$ cat src/rtl/sbox_arbiter.sv
// sbox_arbiter: sequences the one-shot sbox table load, then arbitrates ke/sb word lookups onto the single LUT port.
// Latency: a granted word's substituted result is registered and returned one cycle after the grant; 1 word/cycle total.
// Backpressure: requesters hold req/val until gnt; no grants outside READY or in a reload cycle.
// Optional feature macro SBOX_ARB_RR_EN: round-robin arbitration (undefined: fixed priority, key-expansion wins).
module sbox_arbiter #(
    parameter int WORD_W       = 32,
    parameter int LOAD_TIMEOUT = 8
) (
    input  logic              clk,
    input  logic              reset,
    input  logic              cfg_start,
    output logic              sbox_load_vld,
    input  logic              sbox_available,
    output logic              load_err,
    output logic              ready,
    input  logic              ke_req,
    input  logic [WORD_W-1:0] ke_val,
    output logic              ke_gnt,
    output logic              ke_rsp_vld,
    output logic [WORD_W-1:0] ke_rsp_data,
    input  logic              sb_req,
    input  logic [WORD_W-1:0] sb_val,
    output logic              sb_gnt,
    output logic              sb_rsp_vld,
    output logic [WORD_W-1:0] sb_rsp_data,
    output logic [WORD_W-1:0] lut_val,
    output logic              lut_val_vld,
    input  logic [WORD_W-1:0] lut_data
);

    typedef enum logic [1:0] {ST_IDLE, ST_LOAD, ST_READY} state_t;

    // Last LOAD cycle index; without an acknowledge there, the load times out.
    localparam logic [7:0] LOAD_LAST = 8'(LOAD_TIMEOUT - 1);

    state_t     state;
    logic [7:0] load_cnt;
    logic       serve;

    // Lookups are only served with a valid table, and a reload request steals the cycle.
    assign serve = (state == ST_READY) && !cfg_start;

`ifdef SBOX_ARB_RR_EN
    // Set when sub-bytes should win the next contention (i.e. key-expansion was granted last).
    logic rr_sb;

    // Round-robin: on contention the requester not granted most recently wins.
    always_comb begin
        ke_gnt = serve && ke_req && (!sb_req || !rr_sb);
        sb_gnt = serve && sb_req && (!ke_req || rr_sb);
    end

    // Pointer moves away from whichever requester was just granted.
    always_ff @(posedge clk or posedge reset) begin
        if (reset) begin
            rr_sb <= 1'b0;
        end else if (ke_gnt) begin
            rr_sb <= 1'b1;
        end else if (sb_gnt) begin
            rr_sb <= 1'b0;
        end
    end
`else
    // Fixed priority: key-expansion always wins contention.
    always_comb begin
        ke_gnt = serve && ke_req;
        sb_gnt = serve && sb_req && !ke_req;
    end
`endif

    // Present the winner's word to the LUT; the port is idle-zero when nobody is granted.
    always_comb begin
        lut_val_vld = ke_gnt || sb_gnt;
        lut_val     = '0;
        if (ke_gnt) begin
            lut_val = ke_val;
        end else if (sb_gnt) begin
            lut_val = sb_val;
        end
    end

    // Load/ready sequencing with registered strobe, error pulse and ready flag.
    always_ff @(posedge clk or posedge reset) begin
        if (reset) begin
            state         <= ST_IDLE;
            load_cnt      <= 8'd0;
            sbox_load_vld <= 1'b0;
            load_err      <= 1'b0;
            ready         <= 1'b0;
        end else begin
            sbox_load_vld <= 1'b0;
            load_err      <= 1'b0;
            case (state)
                ST_IDLE: begin
                    if (cfg_start) begin
                        state         <= ST_LOAD;
                        load_cnt      <= 8'd0;
                        sbox_load_vld <= 1'b1;
                    end
                end
                ST_LOAD: begin
                    // An acknowledge in the final LOAD cycle still beats the timeout.
                    if (sbox_available) begin
                        state <= ST_READY;
                        ready <= 1'b1;
                    end else if (load_cnt == LOAD_LAST) begin
                        state    <= ST_IDLE;
                        load_err <= 1'b1;
                    end else begin
                        load_cnt <= load_cnt + 8'd1;
                    end
                end
                ST_READY: begin
                    if (cfg_start) begin
                        state         <= ST_LOAD;
                        ready         <= 1'b0;
                        load_cnt      <= 8'd0;
                        sbox_load_vld <= 1'b1;
                    end
                end
                default: begin
                    state <= ST_IDLE;
                    ready <= 1'b0;
                end
            endcase
        end
    end

    // Register the LUT result to the winner; the loser keeps its last result.
    always_ff @(posedge clk or posedge reset) begin
        if (reset) begin
            ke_rsp_vld  <= 1'b0;
            ke_rsp_data <= '0;
            sb_rsp_vld  <= 1'b0;
            sb_rsp_data <= '0;
        end else begin
            ke_rsp_vld <= ke_gnt;
            sb_rsp_vld <= sb_gnt;
            if (ke_gnt) begin
                ke_rsp_data <= lut_data;
            end
            if (sb_gnt) begin
                sb_rsp_data <= lut_data;
            end
        end
    end

endmodule

$ cat config.mk
export PLATFORM = asap7
export DESIGN_NAME = sbox_arbiter
export DESIGN_NICKNAME = d
export VERILOG_FILES = /design/src/rtl/sbox_arbiter.sv
export SDC_FILE = /design/constraint.sdc
export NUM_CORES = 1
export LEC_CHECK = 0
export ABC_AREA = 1
export BUFFER_PORTS_ARGS = -buffer_cell BUFx3_ASAP7_75t_R
export CAP_MARGIN = 0
export CORE_MARGIN = 0.75
export CORE_UTILIZATION = 44
export CORNER = TC
export CTS_CLUSTER_DIAMETER = 15
export DETAILED_ROUTE_END_ITERATION = 16
export MAX_ROUTING_LAYER = M5
export PLACE_DENSITY = 0.78
export SETUP_SLACK_MARGIN = 5.0
export SKIP_LAST_GASP = 1
export SYNTH_ARGS = -nofsm -noshare
export SYNTH_HDL_FRONTEND = slang
export SYNTH_SLANG_ARGS = --single-unit
$ cat constraint.sdc
# times in ps, capacitances in fF
create_clock -name clk -period 230 [get_ports clk]
set_input_delay 23 -clock clk [delete_from_list [all_inputs] [get_ports clk]]
set_output_delay 23 -clock clk [all_outputs]
set_load 1 [all_outputs]
==> impl_metrics.env, run 1 <==
export IMPL_status="complete, but fails checks"
export IMPL_violations="negative setup slack"
export IMPL_synth_simple_gate_area_frac=0.155
export IMPL_hold_class="in -> reg"
export IMPL_vias=5708
export IMPL_start_kind="register"
export IMPL_grt_pass1_vias=5325
export IMPL_final_common_cell="BUFx3"
export IMPL_crit_fanout=8
export IMPL_die_width_um=13.1
export IMPL_hold_viol=0
export IMPL_timing_rr_start="state[1]$_DFFE_PP0P_"
export IMPL_synth_area_um2=59.2
export IMPL_drc=0
export IMPL_rows=42
export IMPL_synthDistinctLibCells=29
export IMPL_synth_comb_area_leader="compound AO/OA/AOI/OAI gates"
export IMPL_finalClockSkew_ps=3.83
export IMPL_synthAdderAreaFrac=0
export IMPL_synth_compound_area_frac=0.226
export IMPL_start_util=0.452
export IMPL_wire_per_inst_um=1.99
export IMPL_clkLatencyLatePin_ps=65
export IMPL_clock_fmax_ghz=3.16
export IMPL_synthCells=410
export IMPL_cts_tree="built"
export IMPL_cts_max_level=3
export IMPL_overflow=0
export IMPL_crit_path_cell_trace="INVx2 > AND3x4 > BUFx6f > NAND2x2 > BUFx6f > INVx6 > AO22x2 > BUFx3"
export IMPL_setup_viol=100
export IMPL_holdWs_ps=4.14
export IMPL_gp_congestion=0.723
export IMPL_diodes=0
export IMPL_clock_sinks=79
export IMPL_pre_cts_slack_ps=-33.8
export IMPL_seq_area_frac_synth=0.506
export IMPL_viasPerCell=6.20
export IMPL_cp_required_ps=207
export IMPL_fin_cells=920
export IMPL_path_buf_inv=5
export IMPL_crit_family="buffers and inverters"
export IMPL_peakVddDrop_v=0.00542
export IMPL_gr_usage_all_layers=0.151
export IMPL_slew_viol_final=0
export IMPL_grt_pass1_wl_um=2500
export IMPL_clk_pin_slew_ps=24
export IMPL_yosysWarnings=1
export IMPL_final_cell_mix="BUFx3 (242), INVx1 (80), DFFASRHQNx1 (79), TIEHIx1 (79), BUFx2 (68)"
export IMPL_syn_area_per_cell_um2=0.144
export IMPL_placedCellCount=786
export IMPL_fin_ws_ps=-86.9
export IMPL_n_fill_cell=586
export IMPL_arrival_ps=294
export IMPL_dp_hpwl_um=1190
export IMPL_critPathCaptureType="output pin"
export IMPL_fin_util=0.773
export IMPL_routed_wl_um=1830
export IMPL_async_flop_share=1.00
export IMPL_port_buffers=205
export IMPL_cap_violations=0
export IMPL_finalCritPeriodShare=1.38
export IMPL_area_growth_syn_to_layout_pct=71.0
export IMPL_ys_seq_elements=79
export IMPL_ys_flop_type="DFFASRHQNx1"
export IMPL_hold_path_startpoint="lut_data[14]"
export IMPL_critPathMostFrequentCell="BUFx6f"
export IMPL_synth_xor_area_share=0.00812
export IMPL_crit_type="reg -> out"
export IMPL_io_pins=206
export IMPL_drtIter0Drc=121
export IMPL_drive_gt1_frac=0.548
export IMPL_grt_setup_unrepaired="true"
export IMPL_r2r_slack_ps=-76
export IMPL_cts_root_buf="BUFx4"
export IMPL_fp_dieArea_um2=172
export IMPL_fp_dieH_um=13.1
export IMPL_period_needed_ps=317
export IMPL_slew_headroom=0.537
export IMPL_worstMarginPinSlew_ps=148
export IMPL_cp_slowest_cell="DFFASRHQNx1"
export IMPL_drtAntennaViolNets=0
export IMPL_cts_buffer_depth=2
export IMPL_nNetsFinal=933
export IMPL_p_leak_nw=103
export IMPL_coreArea_um2=131
export IMPL_grt_max_degree=80
export IMPL_critPathMaxStageDelay_ps=66
export IMPL_p_per_area_nw_per_um2=18000
export IMPL_cts_made_buffers=9
export IMPL_startpoint="state[1]$_DFFE_PP0P_"
export IMPL_first_pass_iters=2
[sequential cells by signal, summed over array words and instances, names as in the netlist]
register       count
sb_rsp_vld         1
load_err           1
state              2
ke_rsp_vld         1
load_cnt           8
sb_rsp_data       32
sbox_load_vld      1
ready              1
ke_rsp_data       32
[final timing paths]
check,endpoint,depth (start not counted)
min reg2reg,sb_rsp_data[15]$_DFFE_PP0P_,1
min in group asynchronous,ke_rsp_data[12]$_DFFE_PP0P_,4
max in group asynchronous,ke_rsp_data[23]$_DFFE_PP0P_,4
max reg2reg,sb_rsp_data[7]$_DFFE_PP0P_,12
max,lut_val[22],8
min,ke_rsp_data[14]$_DFFE_PP0P_,4
[cell type report]
class                      count  area (um2)  area share
tie                           79        3.46      0.0341
timing repair buffer         351        33.9       0.335
multi-input combinational    219        25.1       0.248
clock buffer                  15        1.79      0.0177
timing repair inverter         4       0.437     0.00432
tap                           84        2.45      0.0242
clock inverter                 1       0.102     0.00101
inverter                      88        4.05      0.0400
sequential                    79        29.9       0.296
[layer usage]
layer | routed length (um) | part of all wire | GRT usage | vias up
M7 | 0 | 0 | - | -
M6 | 0 | 0 | - | 0
M5 | 150 | 0.082 | 0.0427 | 0
M1 | - | - | - | 2072
M4 | 228 | 0.12 | 0.0541 | 163
M3 | 906 | 0.50 | 0.230 | 525
M2 | 543 | 0.30 | 0.243 | 2948
[metrics by stage]
stage	instance area, um2	TNS [ps]	total power (W)
after detailed placement	84.3	-1572	0.00147
after global placement	84.3	-1152	0.00146
after global routing	101	-5871	0.00188
final	101	-5149	0.00182
after floorplan	63.5	-399	0.00109
after CTS	92.5	-4098	0.00177
[worst reg2reg max path: cells and delay by family, from the launching register on]
| family | cells | stage delay (ps) |
|---|---|---|
| AOI/OAI and AO/OA | 1 | 8 |
| buffers and inverters | 8 | 138 |
| and+or+nand+nor | 3 | 73 |
| DFF | 1 | 68 |
[cells in the mapped netlist, types with 3 or more instances]
| library cell | n | area [um2] |
|---|---|---|
| OA21x2 | 4 | 0.408 |
| NAND2x1 | 45 | 3.94 |
| BUFx2 | 14 | 1.02 |
| INVx1 | 83 | 3.63 |
| AO21x1 | 40 | 3.50 |
| XOR2x2 | 3 | 0.481 |
| AO22x1 | 5 | 0.656 |
| DFFASRHQNx1 | 79 | 29.9 |
| OAI21x1 | 36 | 4.20 |
| AO22x2 | 27 | 3.94 |
| AND2x2 | 5 | 0.437 |
| BUFx3 | 5 | 0.437 |
| NOR2x1 | 8 | 0.700 |
| AND3x1 | 32 | 2.80 |
| INVx2 | 4 | 0.233 |
| AOI21x1 | 5 | 0.583 |
[where the power goes]
part | switching (W) | internal, W
clock | 0.000139 | 0.000143
sequential | 0.0000986 | 0.000632
combinational | 0.000349 | 0.000456
total | 0.000587 | 0.00123
[cells by family after synthesis]
group,after synthesis
xor+xnor,3
buf+inv,111
other cells,1
simple gates,98
compound gates,118
flops,79
[what timing repair did]
| item | CTS | global route |
|---|---|---|
| setup endpoints to repair | 104 | 109 |
| hold buffers | 66 | 0 |
| hold endpoints to repair | 124 | 0 |
| pin swaps | 5 | 29 |
| setup buffers | 7 | 41 |
| resized for setup | 17 | 105 |
| cloned | 3 | 8 |
Note: power is estimated with default switching activity, not from simulation.
==> run 2: changes to the inputs <==
--- a/config.mk
+++ b/config.mk
@@ -9,12 +9,12 @@
 export BUFFER_PORTS_ARGS = -buffer_cell BUFx3_ASAP7_75t_R
 export CAP_MARGIN = 0
 export CORE_MARGIN = 0.75
-export CORE_UTILIZATION = 44
+export CORE_UTILIZATION = 53
 export CORNER = TC
 export CTS_CLUSTER_DIAMETER = 15
 export DETAILED_ROUTE_END_ITERATION = 16
 export MAX_ROUTING_LAYER = M5
-export PLACE_DENSITY = 0.78
+export PLACE_DENSITY = 0.87
 export SETUP_SLACK_MARGIN = 5.0
 export SKIP_LAST_GASP = 1
 export SYNTH_ARGS = -nofsm -noshare
==> constraint.sdc (replaced) <==
# times in ps, capacitances in fF
create_clock -name clk -period 400 [get_ports clk]
set_input_delay 40 -clock clk [delete_from_list [all_inputs] [get_ports clk]]
set_output_delay 40 -clock clk [all_outputs]
set_load 1 [all_outputs]
==> run 2 against run 1 <==
Effect of this change:
- the flow now finishes without violations
- die area fell by 15%
- cell area shrank 16%
- non-clock buffer count is 108 lower
- clock power fell by 51%
- sequential share of layout area rose by 5.6 points
- setup slack improved by 110 ps
- clock skew rose by 2.8 ps
- flip-flop and latch count unchanged
- hold slack got worse by 0.16 ps
- critical endpoint is now sb_gnt
- largest cell class is now flip-flops and latches
==> impl_metrics.env, run 2 (synthesis gave the netlist of run 1 again) <==
export IMPL_status="finished, final reports clean"
export IMPL_fp_dieH_um=12.1
export IMPL_slew_viol_final=0
export IMPL_drc=0
export IMPL_clock_fmax_ghz=2.62
export IMPL_timing_rr_start="state[1]$_DFFE_PP0P_"
export IMPL_clkLatencyLatePin_ps=65
export IMPL_r2r_slack_ps=100
export IMPL_wire_per_inst_um=1.81
export IMPL_p_per_area_nw_per_um2=11300
export IMPL_crit_type="reg -> out"
export IMPL_wl_m2_um=494
export IMPL_cap_violations=0
export IMPL_worstMarginPinSlew_ps=177
export IMPL_start_util=0.548
export IMPL_nNetsFinal=821
export IMPL_clock_sinks=79
export IMPL_vias=5041
export IMPL_cp_required_ps=360
export IMPL_port_buffers=205
export IMPL_clk_pin_slew_ps=42
export IMPL_tns_ps=0
export IMPL_drtAntennaViolNets=0
export IMPL_arrival_ps=341
export IMPL_drive_gt1_frac=0.428
export IMPL_final_common_cell="BUFx3"
export IMPL_fp_dieArea_um2=146
export IMPL_placedCellCount=751
export IMPL_die_width_um=12.1
export IMPL_grt_pass1_vias=4821
export IMPL_period_needed_ps=381
export IMPL_io_pins=206
export IMPL_viasPerCell=6.30
export IMPL_critPathCaptureType="output pin"
export IMPL_final_area_um2=85.2
export IMPL_finalClockSkew_ps=6.60
export IMPL_top_layer="M5"
export IMPL_gp_congestion=0.796
export IMPL_final_cell_mix="BUFx3 (206), INVx1 (82), DFFASRHQNx1 (79), TIEHIx1 (79), NAND2x1 (45)"
export IMPL_hold_class="in -> reg"
export IMPL_gr_usage_all_layers=0.156
export IMPL_slew_headroom=0.447
export IMPL_peakVddDrop_v=0.00538
export IMPL_cts_root_buf="BUFx2"
export IMPL_hold_path_startpoint="lut_data[18]"
export IMPL_grt_setup_unrepaired="false"
export IMPL_reg2regPathDepth=5
export IMPL_drtIter0Drc=68
export IMPL_fin_util=0.789
export IMPL_top_regs="ke_rsp_data: 32 flops, sb_rsp_data: 32 flops, load_cnt: 8 flops"
export IMPL_place_area_um2=81.1
export IMPL_hold_end="sb_rsp_data[18]$_DFFE_PP0P_"
export IMPL_routed_wl_um=1450
export IMPL_cts_tree="built"
export IMPL_dp_hpwl_um=1110
export IMPL_diodes=0
export IMPL_overflow=0
export IMPL_grt_pass1_wl_um=2320
export IMPL_area_growth_syn_to_layout_pct=43.9
export IMPL_m4_length_um=182
export IMPL_crit_fanout=55
export IMPL_coreArea_um2=108
export IMPL_p_leak_nw=69.2
export IMPL_m3WireLength_um=645
export IMPL_cts_made_buffers=9
export IMPL_n_fill_cell=528
export IMPL_hold_viol=0
export IMPL_cts_buffer_depth=2
export IMPL_start_kind="register"
export IMPL_finalCritPeriodShare=0.953
export IMPL_fin_cells=800
export IMPL_whs_path_depth=4
export IMPL_rows=38
export IMPL_setup_viol=0
export IMPL_first_pass_iters=4
export IMPL_grt_max_degree=56
export IMPL_cts_max_level=3
export IMPL_r2r_end="sb_rsp_data[1]$_DFFE_PP0P_"
==> run 2: changes by cell type in the layout (fill, tap and decap cells not counted), sizes merged <==
cell | before | now
INV | 93 | 91
BUF | 366 | 256
==> run 2: cell type report <==
type                            instances  area (um2)  area share
Clock buffer                           13        1.28      0.0151
Clock inverter                          3       0.292     0.00342
Inverter                               88        3.95      0.0464
Multi-Input combinational cell        219        23.0       0.270
Sequential cell                        79        29.9       0.351
Tap cell                               76        2.22      0.0260
Tie cell                               79        3.46      0.0405
Timing Repair Buffer                  243        21.0       0.247
==> run 2: critical path: stages, from the launching register on <==
cell and delay (ps):
DFFASRHQNx1 80, INVx2 18, AND3x4 34, AND3x1 33, BUFx10 32, BUFx6f 37
==> run 2: per-stage QoR <==
| step | power [W] | setup slack (ps) | hold slack, ps |
|---|---|---|---|
| finish | 0.000963 | 18.8 | 3.98 |
| global route | 0.000999 | 8.32 | 0.616 |
| CTS | 0.000967 | 10.4 | 1.22 |
| floorplan | 0.000625 | 140 | 46.8 |
| detailed placement | 0.000830 | 88.7 | 56.4 |
| global placement | 0.000822 | 96.4 | 56.2 |
==> run 2: worst max-delay path by stage <==
| stage | start | to | slack [ps] | cells past startpoint |
|---|---|---|---|---|
| floorplan | state[1]$_DFFE_PP0P_ | lut_val[24] | 140 | 6 |
| global placement | state[1]$_DFFE_PP0P_ | lut_val[3] | 96 | 6 |
| detailed placement | state[1]$_DFFE_PP0P_ | lut_val[2] | 89 | 6 |
| CTS | state[1]$_DFFE_PP0P_ | lut_val[2] | 10 | 6 |
| global route | state[1]$_DFFE_PP0P_ | lut_val[31] | 8 | 6 |
| finish | state[1]$_DFFE_PP0P_ | sb_gnt | 19 | 5 |
==> run 2: power breakdown <==
group          internal [W]  leakage, nW  total [W]  switching [W]
registers          0.000362         13.4   0.000420      0.0000579
logic              0.000228         54.0   0.000406       0.000178
clock network     0.0000562         1.82   0.000137      0.0000811
==> run 2: timing repair <==
action	in CTS	in global routing
setup buffers	0	0
endpoints found under the setup margin	0	33
gates resized for setup	0	7
hold buffers	31	2
hold endpoints to repair	47	2
==> run 2: metal layers <==
layer | vias up | global-route usage
M1 | 1849 | -
M2 | 2591 | 0.287
M6 | 0 | -
M5 | 0 | 0.0576
M4 | 151 | 0.0354
M3 | 450 | 0.216
M7 | - | -
==> run 3: changes to the inputs <==
--- a/config.mk
+++ b/config.mk
@@ -6,15 +6,16 @@
 export NUM_CORES = 1
 export LEC_CHECK = 0
 export ABC_AREA = 1
-export BUFFER_PORTS_ARGS = -buffer_cell BUFx3_ASAP7_75t_R
 export CAP_MARGIN = 0
 export CORE_MARGIN = 0.75
-export CORE_UTILIZATION = 53
+export CORE_UTILIZATION = 55
 export CORNER = TC
 export CTS_CLUSTER_DIAMETER = 15
 export DETAILED_ROUTE_END_ITERATION = 16
+export DONT_BUFFER_PORTS = 1
 export MAX_ROUTING_LAYER = M5
-export PLACE_DENSITY = 0.87
+export PLACE_DENSITY = 0.73
+export RECOVER_POWER = 50
 export SETUP_SLACK_MARGIN = 5.0
 export SKIP_LAST_GASP = 1
 export SYNTH_ARGS = -nofsm -noshare
==> run 3 against run 2 <==
Effect of this change:
- first-iteration DRC count rose by 44%
- register-to-register slack worse by 36 ps
- utilization down 12 points
- highest routed layer unchanged
- hold slack better by 2.5 ps
- largest power group unchanged
- flip-flop and latch count unchanged
==> impl_metrics.env, run 3 (synthesis gave the netlist of run 1 again) <==
export IMPL_clkLatencyLatePin_ps=66
export IMPL_hold_end="sb_rsp_data[0]$_DFFE_PP0P_"
export IMPL_first_pass_iters=2
export IMPL_top_regs="ke_rsp_data: 32 flops, sb_rsp_data: 32 flops, load_cnt: 8 flops"
export IMPL_drtIter0Drc=98
export IMPL_final_cell_mix="BUFx2 (110), INVx1 (83), DFFASRHQNx1 (79), TIEHIx1 (79), NAND2x1 (45)"
export IMPL_cts_made_buffers=9
export IMPL_cts_buffer_depth=2
export IMPL_sw_frac_of_total=0.356
export IMPL_slew_viol_final=0
export IMPL_status="finished, final reports clean"
export IMPL_power_frac_comb=0.309
export IMPL_fin_ws_ps=22.0
export IMPL_cts_tree="built"
export IMPL_cts_max_level=3
export IMPL_hold_viol=0
export IMPL_cts_setup_buffers=0
export IMPL_grt_pass1_wl_um=2010
export IMPL_r2r_slack_ps=64
export IMPL_whs_path_depth=4
export IMPL_worstMarginPinSlew_ps=315
export IMPL_peakVddDrop_v=0.00478
export IMPL_fp_dieH_um=11.9
export IMPL_p_seq_frac=0.531
export IMPL_slew_headroom=0.0141
export IMPL_hold_class="in -> reg"
export IMPL_die_width_um=11.9
export IMPL_pwr_share_clk=0.159
export IMPL_clk_pin_slew_ps=38
export IMPL_cp_required_ps=360
export IMPL_io_pins=206
export IMPL_finalClockSkew_ps=6.66
export IMPL_crit_type="reg -> out"
export IMPL_drc=0
export IMPL_port_buffers=0
export IMPL_rows=38
export IMPL_switchingPower_w=0.000282
export IMPL_fp_dieArea_um2=141
export IMPL_routed_wl_um=1350
export IMPL_crit_fanout=39
export IMPL_r2r_end="sb_rsp_data[8]$_DFFE_PP0P_"
export IMPL_final_area_um2=71.6
export IMPL_cap_violations=0
export IMPL_drive_gt1_frac=0.286
export IMPL_clock_sinks=79
export IMPL_p_per_area_nw_per_um2=11100
export IMPL_timing_rr_start="state[1]$_DFFE_PP0P_"
export IMPL_start_kind="register"
export IMPL_crit_path_cell_trace="INVx2 > AND3x4 > AND3x1 > BUFx4f > AO22x1"
export IMPL_diodes=0
export IMPL_clock_fmax_ghz=2.65
export IMPL_grt_setup_unrepaired="false"
export IMPL_place_area_um2=63.1
export IMPL_drtAntennaViolNets=0
export IMPL_final_common_cell="BUFx2"
export IMPL_setup_viol=0
export IMPL_area_growth_syn_to_layout_pct=20.8
export IMPL_dp_hpwl_um=939
export IMPL_tns_ps=0
export IMPL_critPathMaxStageDelay_ps=77
export IMPL_period_needed_ps=378
export IMPL_vias=4442
export IMPL_gr_usage_all_layers=0.148
export IMPL_path_buf_inv=2
export IMPL_coreArea_um2=106
export IMPL_critPathCaptureType="output pin"
export IMPL_p_leak_nw=49.9
export IMPL_nNetsFinal=682
export IMPL_overflow=0
export IMPL_p_total_w=0.000792
export IMPL_gp_congestion=0.600
export IMPL_reg2regPathDepth=7
export IMPL_wire_per_inst_um=2.05
export IMPL_finalCritPeriodShare=0.945
export IMPL_cp_slowest_cell="DFFASRHQNx1"
export IMPL_arrival_ps=338
export IMPL_grt_pass1_vias=4092
export IMPL_start_util=0.557
export IMPL_pre_cts_slack_ps=80.4
export IMPL_grt_max_degree=60
export IMPL_cts_root_buf="BUFx2"
export IMPL_crit_family="simple AND/OR/NAND/NOR gates"
export IMPL_hold_path_startpoint="lut_data[0]"
export IMPL_power_internal_w=0.000510
export IMPL_viasPerCell=6.74
## run 3: repair_timing
| action | in CTS | in global routing |
|---|---|---|
| endpoints found under the hold margin | 106 | 25 |
| endpoints found under the setup margin | 7 | 32 |
| cloned | 0 | 1 |
| resized for setup | 1 | 1 |
| hold buffers | 77 | 22 |
## run 3: worst max path at each step
stage | cells past startpoint | from | slack (ps) | endpoint
floorplan | 6 | state[1]$_DFFE_PP0P_ | 140 | lut_val[24]
global placement | 5 | state[1]$_DFFE_PP0P_ | 86 | lut_val[1]
detailed placement | 5 | state[1]$_DFFE_PP0P_ | 80 | lut_val[1]
CTS | 5 | state[1]$_DFFE_PP0P_ | 6 | lut_val[2]
global route | 5 | state[1]$_DFFE_PP0P_ | 10 | lut_val[1]
finish | 5 | state[1]$_DFFE_PP0P_ | 22 | lut_val[1]
## run 3: layout make-up
cell class / count / area [um2]
fill: 530 / 34.8
sequential: 79 / 29.9
multi-input combinational: 220 / 23.1
timing repair buffer: 103 / 7.64
inverter: 88 / 3.94
tie: 79 / 3.46
tap: 76 / 2.22
clock buffer: 12 / 1.14
clock inverter: 2 / 0.175
## run 3: tightest hold or removal path, cell delays in order
cell	delay [ps]
BUFx2	15
INVx1	12
NAND2x1	10
OA21x2	16
## run 3: stage by stage
step,hold slack [ps],instances,utilization
global placement,47.6,545,0.593
CTS,0.141,636,0.658
detailed placement,48.0,545,0.593
finish,6.51,659,0.673
floorplan,46.8,488,-
global route,0.189,659,0.673
## run 3: metal layers
layer	vias up	share of wire	track usage	routed length [um]
M7	-	0	-	0
M5	0	0.096	0.0489	130
M3	405	0.43	0.197	578
M4	166	0.16	0.0739	222
M2	2301	0.31	0.250	422
M6	0	0	-	0
M1	1570	-	-	-
## run 3: power groups by stage
stage / clock network, W / logic, W / registers, W
6_report: 0.000126 / 0.000245 / 0.000420
2_1_floorplan: 0 / 0.000203 / 0.000422
5_1_grt: 0.000135 / 0.000261 / 0.000426
3_3_place_gp: 0 / 0.000225 / 0.000427
3_5_place_dp: 0 / 0.000228 / 0.000429
4_1_cts: 0.000127 / 0.000242 / 0.000421
